[config.mk]
export PLATFORM = ihp-sg13g2
export DESIGN_NAME = tdm_demux_1to8
export DESIGN_NICKNAME = d
export VERILOG_FILES = /design/src/rtl/tdm_pkg.sv /design/src/rtl/tdm_demux_1to8_slot_decoder.sv /design/src/rtl/tdm_demux_1to8.sv
export SDC_FILE = /design/constraint.sdc
export NUM_CORES = 1
export LEC_CHECK = 0
export ABC_AREA = 0
export BUFFER_PORTS_ARGS = -buffer_cell sg13g2_buf_2
export CAP_MARGIN = 20
export CORE_UTILIZATION = 59
export CTS_BUF_LIST = sg13g2_buf_2
export DETAILED_ROUTE_END_ITERATION = 16
export PLACE_DENSITY = 0.95
export SLEW_MARGIN = 10
export SYNTH_ARGS = -nofsm -noshare
export SYNTH_HDL_FRONTEND = slang
export SYNTH_SLANG_ARGS = --single-unit
[constraint.sdc]
create_clock -name clk -period 2.7 [get_ports clk]
set_clock_uncertainty 0.15 [all_clocks]
set_input_delay 0.675 -clock clk [delete_from_list [all_inputs] [get_ports clk]]
set_output_delay 0.675 -clock clk [all_outputs]
set_load 0.05 [all_outputs]
[src/rtl/tdm_pkg.sv]
// tdm_pkg: shared constants and types for the 8-slot TDM receive path.
package tdm_pkg;

    localparam int TDM_SLOTS  = 8;
    localparam int TDM_SLOT_W = 3;

    typedef enum logic {HUNT, RUN} tdm_state_t;
    typedef logic [TDM_SLOT_W-1:0] slot_t;

endpackage

[src/rtl/tdm_demux_1to8_slot_decoder.sv]
// slot_decoder_3to8: slot index to one-hot write enable, all-zero when not enabled.
module slot_decoder_3to8
    import tdm_pkg::*;
(
    input  logic [TDM_SLOT_W-1:0] slot_i,
    input  logic                  en_i,
    output logic [TDM_SLOTS-1:0]  onehot_o
);

    always_comb onehot_o = en_i ? ({{(TDM_SLOTS-1){1'b0}}, 1'b1} << slot_i) : '0;

endmodule

[src/rtl/tdm_demux_1to8.sv]
// tdm_demux_1to8: 1:8 TDM demultiplexer with frame-marker lock tracking.
// TDM_DOUBLE_BUFFER_EN: stage slots 0..6 in shadow registers and publish the whole frame at slot 7.
module tdm_demux_1to8
    import tdm_pkg::*;
#(
    parameter int N = 8
) (
    input  logic                 clk,
    input  logic                 rst,
    input  logic [N-1:0]         din,
    input  logic                 din_valid,
    input  logic                 frame_sync,
    output logic [N-1:0]         d0,
    output logic [N-1:0]         d1,
    output logic [N-1:0]         d2,
    output logic [N-1:0]         d3,
    output logic [N-1:0]         d4,
    output logic [N-1:0]         d5,
    output logic [N-1:0]         d6,
    output logic [N-1:0]         d7,
    output logic [TDM_SLOTS-1:0] d_strobe,
    output logic                 frame_done,
    output logic                 sync_err,
    output logic                 locked
);

    tdm_state_t             state_q, state_d;
    slot_t                  slot_q, slot_d, wr_slot;
    logic                   wr_en, err_d;
    logic [TDM_SLOTS-1:0]   wr_oh;
    logic [N-1:0]           d_q [TDM_SLOTS];
    logic [TDM_SLOTS-1:0]   strobe_q;
    logic                   fd_q, err_q;

    always_ff @(posedge clk) begin
        if (rst) begin
            state_q <= HUNT;
            slot_q  <= '0;
        end else begin
            state_q <= state_d;
            slot_q  <= slot_d;
        end
    end

    always_comb begin
        state_d = state_q;
        slot_d  = slot_q;
        wr_en   = 1'b0;
        wr_slot = slot_q;
        err_d   = 1'b0;
        if (din_valid) begin
            if (state_q == HUNT) begin
                if (frame_sync) begin
                    wr_en   = 1'b1;
                    wr_slot = '0;
                    slot_d  = slot_t'(1);
                    state_d = RUN;
                end
            end else if (frame_sync) begin
                // A marker away from slot 0 resyncs onto it rather than dropping lock.
                err_d   = slot_q != '0;
                wr_en   = 1'b1;
                wr_slot = '0;
                slot_d  = slot_t'(1);
            end else if (slot_q == '0) begin
                err_d   = 1'b1;
                state_d = HUNT;
            end else begin
                wr_en   = 1'b1;
                slot_d  = slot_q + slot_t'(1);
            end
        end
    end

    slot_decoder_3to8 u_dec (
        .slot_i   (wr_slot),
        .en_i     (wr_en),
        .onehot_o (wr_oh)
    );

`ifdef TDM_DOUBLE_BUFFER_EN
    logic [N-1:0] sh_q [TDM_SLOTS-1];

    always_ff @(posedge clk) begin
        if (rst) begin
            for (int k = 0; k < TDM_SLOTS; k++) d_q[k] <= '0;
            for (int k = 0; k < TDM_SLOTS - 1; k++) sh_q[k] <= '0;
            strobe_q <= '0;
            fd_q     <= 1'b0;
            err_q    <= 1'b0;
        end else begin
            for (int k = 0; k < TDM_SLOTS - 1; k++)
                if (wr_oh[k]) sh_q[k] <= din;
            if (wr_oh[TDM_SLOTS-1]) begin
                for (int k = 0; k < TDM_SLOTS - 1; k++) d_q[k] <= sh_q[k];
                d_q[TDM_SLOTS-1] <= din;
            end
            strobe_q <= {TDM_SLOTS{wr_oh[TDM_SLOTS-1]}};
            fd_q     <= wr_oh[TDM_SLOTS-1];
            err_q    <= err_d;
        end
    end
`else
    always_ff @(posedge clk) begin
        if (rst) begin
            for (int k = 0; k < TDM_SLOTS; k++) d_q[k] <= '0;
            strobe_q <= '0;
            fd_q     <= 1'b0;
            err_q    <= 1'b0;
        end else begin
            for (int k = 0; k < TDM_SLOTS; k++)
                if (wr_oh[k]) d_q[k] <= din;
            strobe_q <= wr_oh;
            fd_q     <= wr_oh[TDM_SLOTS-1];
            err_q    <= err_d;
        end
    end
`endif

    always_comb begin
        locked     = state_q == RUN;
        d0         = d_q[0];
        d1         = d_q[1];
        d2         = d_q[2];
        d3         = d_q[3];
        d4         = d_q[4];
        d5         = d_q[5];
        d6         = d_q[6];
        d7         = d_q[7];
        d_strobe   = strobe_q;
        frame_done = fd_q;
        sync_err   = err_q;
    end

endmodule
Word level (Yosys, flattened, before mapping)
Memory sizes are Yosys's and may differ from the RTL's.
Cells that the tools add are included.

operators by class
  $add $sub $neg = 1
  equal/unequal tests = 1
  shift-type cells = 1
  multiplexer cells = 48
  bitwise logic cells = 10
  reductions and logical operators = 5

operators with widths
  kind                                             count
  two-way mux 8 bit                                9
  two-way mux 1 bit                                33
  two-way mux 3 bit                                6
  OR 1 bit                                         8
  << shifter 1 x 3 -> 8 bit, first input constant  1
  adder 3 x 1 -> 3 bit, second input constant      1
  zero test 3 bit                                  1
  AND reduction 3 bit                              1
  nonzero test 3 bit                               1
  OR reduction 3 bit                               1
  inequality test 2 bit, second input constant     1
  inverter 1 bit                                   2
  nonzero test 2 bit                               1

word-level totals
  flip-flop bits (word level) = 14
  memory bits (writable) = 64
  input bits = 12
  output and inout bits = 75
  logic and storage cells = 72
  memories = 1

memories
  name  depth  bits a word  read ports  clocked after Yosys merged registers in  write ports  RTL line              text
  d_q   8      8            8           0                                        8            tdm_demux_1to8.sv:31  logic [N-1:0] d_q [TDM_SLOTS];

Depth between registers and ports, before layout
Gate-level depths: netlist (run 1).

  depth after elaboration = 10
  mapped depth = 5
  depth with buffers taken out = 3

Modules after synthesis
From an unflattened synthesis (run 1), not the netlist that was laid out.

second synthesis, totals
  cell total of the unflattened synthesis = 337
  area total of the unflattened synthesis = 6103.6 sq um

modules (own cells, without submodules)
  module             times used  cells each  area an instance (sq um)  sequential area each (sq um)
  tdm_demux_1to8     1           324         5983.9                    3772.1
  slot_decoder_3to8  1           13          119.8                     0.0

Worst setup path before layout (run 1)
Ideal clock, no wire load.

  path kind = in2reg
  from = input din_valid
  to = memory d_q[6][0] (netlist: d_q[1][16])
  setup time = 0.118 ns
  arrival time = 1.282 ns
  required time = 2.432 ns
  setup slack = 1.150 ns
  cell stages on the path = 5
  buffers on the path = 2
  cells stage by stage = buf_8 > nand4_1 > or3_1 > buf_4 > mux2_1

RTL lines
  what         RTL line              text
  from (decl)  tdm_demux_1to8.sv:11  input logic din_valid,
  to (decl)    tdm_demux_1to8.sv:31

Worst setup path after layout (run 1)
  from = register state_q (netlist: locked)
  to = output locked

RTL lines
  what                    RTL line              text
  from (decl)             tdm_demux_1to8.sv:27  tdm_state_t state_q, state_d;
  from (signal assigned)  tdm_demux_1to8.sv:40  state_q <= state_d;
  to (decl)               tdm_demux_1to8.sv:24  output logic locked

No word-level cell between the ends.

==> qor.yml, run 1 <==
status:
  status: "finished with violations"
  violations: "max-fanout violations"
place:
  post-dp-hpwl_mm: 9.331
  place_congestion: 0.5319
  portBuffers: 86
pwr:
  ir_drop_mv: 3.936
  sw_frac_of_total_pct: 15.37
  p_comb_share_pct: 4.4
  p_int_mw: 1.689
  netSwitchingPower_uw: 306.8
  power.density_mw_per_mm2: 260.4
  p_seq_share_pct: 77.4
  clkPwrFrac_pct: 18.2
  power.leakage_nw: 193.0
critical_path:
  required_ns: 1.88
  regToRegEndpoint: "d_q[1][23]"
  startpoint_type: "flip-flop"
  worstSetupPathType: "reg2out"
  cp_top_family: "buffers and inverters"
  worstPathCellList: "buf_1 > buf_2"
  rr_startpoint: "locked"
  worstRegToRegCells: 4
  cp.arrival_ns: 0.92
  r2r_slack_ns: 1.27
  cpPeakStageDelay_ns: 0.22
  crit_fanout: 8
  worstSetupEndpointType: "primary output"
  cp_slowest_cell: "dfrbpq_1"
  crit_buf_inv: 2
detailed_routing:
  final_antenna_net_count: 0
  drt_wl_total_mm: 11.90
  drt_iter0_drc: 166
  wl_metal2_mm: 6.474
  viasPerCell: 5.171
  wl_per_cell_um: 25.10
  route.metal3.wl_mm: 5.081
  num_vias: 2451
  route.detailed.drc: 0
  drtPass1Iterations: 4
  dr_wl_metal4_um: 341
cts:
  clockBufferDepth: 2
  cts_root_buffer: "buf_2"
  clkLatencyLatePin_ns: 0.32
  cts.clk_slew.worst_paths_ns: 0.06
  cts_setup_buffers: 0
  cts_buffers: 17
  cts_num_sinks: 77
  cts_tree: "built"
  h-tree-depth: 4
  cts_hold_buf: 0
  cts_resized: 0
floorplan:
  initial_core_util_pct: 62.13
  taps: 0
  die_h_um: 137.9
  ios: 87
  die_w_um: 137.9
  coreArea_sq_mm: 0.01005
  dieArea_sq_mm: 0.01901
  fp-row-count: 26
synthesis:
  synth_top_area_share_pct: 60.42
  synth.largest_area_cell: "dfrbpq_1"
  synthTopCellsByArea: "dfrbpq_1 (60%), mux2_1 (16%), nor2b_1 (9.7%), nand2_1 (2.1%), a21oi_1 (1.9%)"
  netlist_instances: 292
  synthDistinctLibCells: 25
  synth-seq-cells: 77
  seq_area_frac_synth_pct: 60.42
  synth.mux.area_fraction_pct: 16.27
  synth_compound_area_share_pct: 2.383
  synth_area_sq_mm: 0.006243
  avgSynthCellArea_sq_um: 21.38
  ys_warn_count: 1
  synth-simple-area-share_pct: 16.22
  synthXorXnorAreaFrac_pct: 0.2325
  synth_comb_area_leader: "multiplexers"
timing:
  hold_viol_final: 0
  drv_fanout: 1
  maxSlewViolCount: 0
  tightest_slew_ns: 0.4783
  max_freq_mhz: 574.0
  fin_hold_ws_ns: 0.1562
  slew_headroom_pct: 80.92
  finalSetupTns_ns: 0
  period_minus_slack_ns: 1.742
  rsz0062_at_grt: "false"
  min_period_over_period_pct: 64.53
  finalSetupViolCount: 0
hold_path:
  worstHoldStart: "d_q[0][3]"
  hold_class: "reg2reg"
  hold-path-cell-count: 2
  hold_path_end: "d_q[0][3]"
global_routing:
  track_usage_pct: 8.779
  grt_first_pass_wirelength_mm: 18.37
  grt_max_degree: 17
  antenna_found_initial: 0
  grt_overflow: 0
  grt_pass1_vias: 2626
run:
  max-cap-violations: 0
final_layout:
  area_growth_syn_to_layout_pct: 22.76
  drive_above_1_share_pct: 21.94
  num_antenna_cells: 0
  nets: 485
registers in the layout, summed over array words and instances (netlist names):
signal,count
sync_err,1
d_q,64
frame_done,1
d_strobe,7
slot_q,3
locked,1
power groups by stage:
stage | registers (mW) | logic, mW | clock network, mW
floorplan | 1.58 | 0.0491 | 0
global placement | 1.57 | 0.0834 | 0
detailed placement | 1.57 | 0.0857 | 0
CTS | 1.54 | 0.0859 | 0.372
global route | 1.54 | 0.0980 | 0.415
finish | 1.54 | 0.0878 | 0.363
metal layers:
layer | vias up | part of all wire (%) | global-route usage (%)
Metal2 | 1094 | 54 | 22.69
Metal4 | 0 | 2.9 | 0.4126
Metal1 | 1310 | - | -
Metal3 | 47 | 43 | 13.25
Metal5 | - | 0 | 0
Yosys cell counts:
cell type	count
a21o_1	1
a21oi_1	13
and2_1	1
buf_1	13
buf_2	3
buf_4	6
buf_8	2
dfrbpq_1	77
inv_1	3
mux2_1	56
nand2_1	18
nand2b_1	2
nand3_1	2
nand3b_1	1
nand4_1	7
nor2_1	8
nor2b_1	67
nor2b_2	1
nor3_1	3
nor4_1	1
o21ai_1	2
or2_1	2
or3_1	1
tiehi	1
xnor2_1	1
metrics by stage:
step | util, % | power (mW) | worst slack, ns | area (sq um) | instances
6_report | 76.27 | 1.996 | 0.9578 | 7664 | 474
5_1_grt | 76.27 | 2.053 | 0.8748 | 7664 | 474
4_1_cts | 76.27 | 2.002 | 0.9528 | 7664 | 474
3_5_place_dp | 74.58 | 1.658 | 0.7639 | 7493 | 454
3_3_place_gp | 74.58 | 1.655 | 0.8215 | 7493 | 454
2_1_floorplan | - | 1.632 | 1.150 | 6795 | 368
worst register-to-register path, stage delays in order, from the launching register on:
cell      delay [ns]
dfrbpq_1        0.22
buf_1           0.18
nand4_1         0.25
or3_1           0.33
mux2_1          0.18
placed cells by master (no fill, tap or decap), drive strengths merged, types with 6 or more instances in the layout:
| master | instances |
|---|---|
| buf | 127 |
| dfrbpq | 77 |
| tiehi | 77 |
| nor2b | 68 |
| mux2 | 56 |
| nand2 | 18 |
| a21oi | 13 |
| nor2 | 8 |
| nand4 | 7 |
| inv | 6 |
logic make-up after synthesis:
family,after synthesis
AND/OR/NAND/NOR,114
other,1
AO/OA/AOI/OAI,16
flip-flops,77
XOR/XNOR,1
buffers and inverters,27
multiplexers,56
how the worst max path moves through the flow:
stage                             to  cells after the start  slack [ns]       from
after floorplan           d_q[1][16]                      5        1.15  din_valid
after global placement     d_q[1][7]                      7        0.82        rst
after detailed placement   d_q[1][7]                      6        0.76  din_valid
after CTS                     locked                      2        0.95     locked
after global routing          locked                      2        0.87     locked
final                         locked                      2        0.96     locked
cell type report:
| class | instances | area [sq um] |
|---|---|---|
| multi-input cells | 187 | 2192 |
| clock buffers | 17 | 154.2 |
| inverters | 3 | 16.33 |
| clock inverters | 3 | 16.33 |
| fillers | 423 | 2384 |
| repair buffers | 110 | 954.4 |
| flip-flops and latches | 77 | 3772 |
| tie cells | 77 | 558.8 |
Note: power is estimated with default switching activity, not from simulation.
==> run 2: changes to the inputs <==
--- a/config.mk
+++ b/config.mk
@@ -8,10 +8,10 @@
 export ABC_AREA = 0
 export BUFFER_PORTS_ARGS = -buffer_cell sg13g2_buf_2
 export CAP_MARGIN = 20
-export CORE_UTILIZATION = 59
+export CORE_UTILIZATION = 50
 export CTS_BUF_LIST = sg13g2_buf_2
 export DETAILED_ROUTE_END_ITERATION = 16
-export PLACE_DENSITY = 0.95
+export PLACE_DENSITY = 0.9
 export SLEW_MARGIN = 10
 export SYNTH_ARGS = -nofsm -noshare
 export SYNTH_HDL_FRONTEND = slang
==> constraint.sdc (replaced) <==
create_clock -name clk -period 1.53 [get_ports clk]
set_clock_uncertainty 0.15 [all_clocks]
set_input_delay 0.3825 -clock clk [delete_from_list [all_inputs] [get_ports clk]]
set_output_delay 0.3825 -clock clk [all_outputs]
set_load 0.05 [all_outputs]
==> run 2 against run 1 <==
Net effect:
- the run still ends with max-fanout violations unresolved
- first-iteration DRC count fell by 11%
- worst hold slack got worse by 0.082 ns
- sequential share of layout area fell by 0.75 points
- die area rose by 13%
- register-to-register slack got worse by 1.0 ns
- sequential power rose by 77%
- via count rose by 1.9%
- design area rose by 1.5%
- critical path type unchanged
- highest routed layer is now Metal5
==> qor.yml, run 2 (synthesis gave the netlist of run 1 again) <==
status:
  status: "finished with violations"
  violations: "max-fanout violations"
timing:
  tightest_slew_ns: 0.3790  # -0.09933 ns
  hold_viol_final: 0  # unchanged
  slew_headroom_pct: 84.89  # +4.0 points
  min_period_over_period_pct: 93.06
  finalSetupViolCount: 0  # unchanged
  drv_fanout: 1  # unchanged
  period_minus_slack_ns: 1.424
  max_freq_mhz: 702.3
  finalSetupTns_ns: 0  # unchanged
  rsz0062_at_grt: "false"
  maxSlewViolCount: 0  # unchanged
hold_path:
  hold_class: "in2reg"
  hold-path-cell-count: 3  # +1
  hold_path_end: "d_q[0][5]"
  worstHoldStart: "din[5]"
critical_path:
  worstSetupEndpointType: "primary output"
  rr_startpoint: "slot_q[1]"
  cp.arrival_ns: 0.89  # -0.03 ns
  r2r_slack_ns: 0.25  # -1.02 ns
  required_ns: 1.00  # -0.88 ns
  worstSetupPathType: "reg2out"
  worstRegToRegCells: 3  # -1
  crit_fanout: 7  # -1
  startpoint_type: "flip-flop"
  cp-startpoint: "locked"
  regToRegEndpoint: "d_q[1][16]"
place:
  portBuffers: 86  # unchanged
  post-dp-hpwl_mm: 9.871  # +5.8%
  dp.cells: 464  # +2.2%
  place_congestion: 0.5421  # +1.9%
cts:
  cts_tree: "built"
  cts.clk_slew.worst_paths_ns: 0.07  # about the same
  clkLatencyLatePin_ns: 0.33  # about the same
  cts_buffers: 17  # unchanged
  cts_root_buffer: "buf_2"
  cts_num_sinks: 77  # unchanged
  clockBufferDepth: 2  # unchanged
  h-tree-depth: 4  # unchanged
detailed_routing:
  final_antenna_net_count: 0  # unchanged
  route.detailed.drc: 0  # unchanged
  drt_wl_total_mm: 12.33  # +3.7%
  wl_per_cell_um: 25.48  # +1.5%
  viasPerCell: 5.159  # -0.23%
  num_vias: 2497  # +1.9%
  drt_iter0_drc: 148  # -11%
  drtPass1Iterations: 4  # unchanged
final_layout:
  nets: 495  # +2.1%
  instances_no_fill: 484  # +2.1%
  num_antenna_cells: 0  # unchanged
  drive_above_1_share_pct: 22.52  # +0.58 points
  mostFrequentLayoutCells: "buf_2 (103), dfrbpq_1 (77), tiehi (77)"
  multi_input_area_sq_mm: 0.002192  # unchanged
  largest_reg_flops: 64  # unchanged
  regMostFlops: "d_q"
  n_fill_cell: 615  # +45%
  fin_util_pct: 63.75  # -13 points
  seqCellArea_sq_mm: 0.003772  # unchanged
  final_common_cell: "buf_2"
  area_growth_syn_to_layout_pct: 24.64
global_routing:
  grt_max_degree: 17  # unchanged
  top_usage_layer: "Metal2"
  grt_first_pass_wirelength_mm: 18.82  # +2.4%
  metal2_usage_pct: 20.63  # -2.1 points
  track_usage_pct: 8.088  # -0.69 points
  antenna_found_initial: 0  # unchanged
  grt_use_metal4_pct: 0.1502  # -0.26 points
  grt_pass1_vias: 2661  # +1.3%
  grt_overflow: 0  # unchanged
  metal3_usage_pct: 12.55  # -0.70 points
pwr:
  p_total_mw: 3.536  # +77%
  power.density_mw_per_mm2: 454.4  # +75%
  power.leakage_nw: 316.5  # +64%
  ir_drop_mv: 6.421  # +63%
floorplan:
  dieArea_sq_mm: 0.02153  # +13%
  initial_core_util_pct: 51.14  # -11 points
  coreArea_sq_mm: 0.01221  # +21%
  die_w_um: 146.7  # +6.4%
  die_h_um: 146.7  # +6.4%
  taps: 0  # unchanged
  fp-row-count: 29  # +12%
  ios: 87  # unchanged
run:
  max-cap-violations: 0  # unchanged
==> run 2: cell count changes in the layout (fill, tap and decap cells not counted) <==
cell,before,now
buf_1,24,29
buf_4,0,4
buf_8,0,1
==> run 2: worst max path at each step <==
stage / to / slack (ns) / depth (start not counted)
floorplan: d_q[1][16] / 0.26 / 5
global placement: d_q[1][8] / 0.06 / 5
detailed placement: d_q[1][11] / 0.02 / 5
CTS: locked / 0.1 / 2
global route: locked / 0.0007 / 2
finish: locked / 0.11 / 2
==> run 2: where the power goes <==
group | internal (mW) | switching (mW) | total [mW]
Combinational | 0.0455 | 0.117 | 0.163
Clock | 0.222 | 0.426 | 0.648
Sequential | 2.72 | 0.00661 | 2.72
==> run 2: routing by layer <==
| metal | wire length (um) | vias to the layer above |
|---|---|---|
| Metal3 | 5527 | 71 |
| Metal4 | 336 | 2 |
| Metal5 | 7 | - |
| Metal2 | 6462 | 1093 |
| Metal1 | - | 1331 |
==> run 2: final cells by class <==
class                      count  share of cell area [%]
inverter                       3                  0.2098
clock buffer                  17                   1.982
clock inverter                 3                  0.2098
timing repair buffer         120                   13.78
multi-input combinational    187                   28.17
tie                           77                   7.181
sequential                    77                   48.47
==> run 2: stage by stage <==
| stage | setup WS, ns | hold slack, ns | instance area, sq um |
|---|---|---|---|
| floorplan | 0.2603 | 0.1293 | 6795 |
| global placement | 0.05941 | 0.1347 | 7606 |
| detailed placement | 0.01978 | 0.1416 | 7606 |
| CTS | 0.09711 | 0.06631 | 7777 |
| global route | 0.0007392 | 0.03387 | 7782 |
| finish | 0.1062 | 0.07370 | 7782 |
==> run 2: timing repair <==
action	CTS	global route
resized for setup	0	1
endpoints found under the setup margin	0	1
setup buffers	0	0
hold buffers	0	0
hold endpoints to repair	0	0
==> run 2: worst max-delay path, cell delays in order, from the launching register on <==
cell and delay [ns]:
dfrbpq_1 0.23, buf_1 0.16, buf_4 0.17
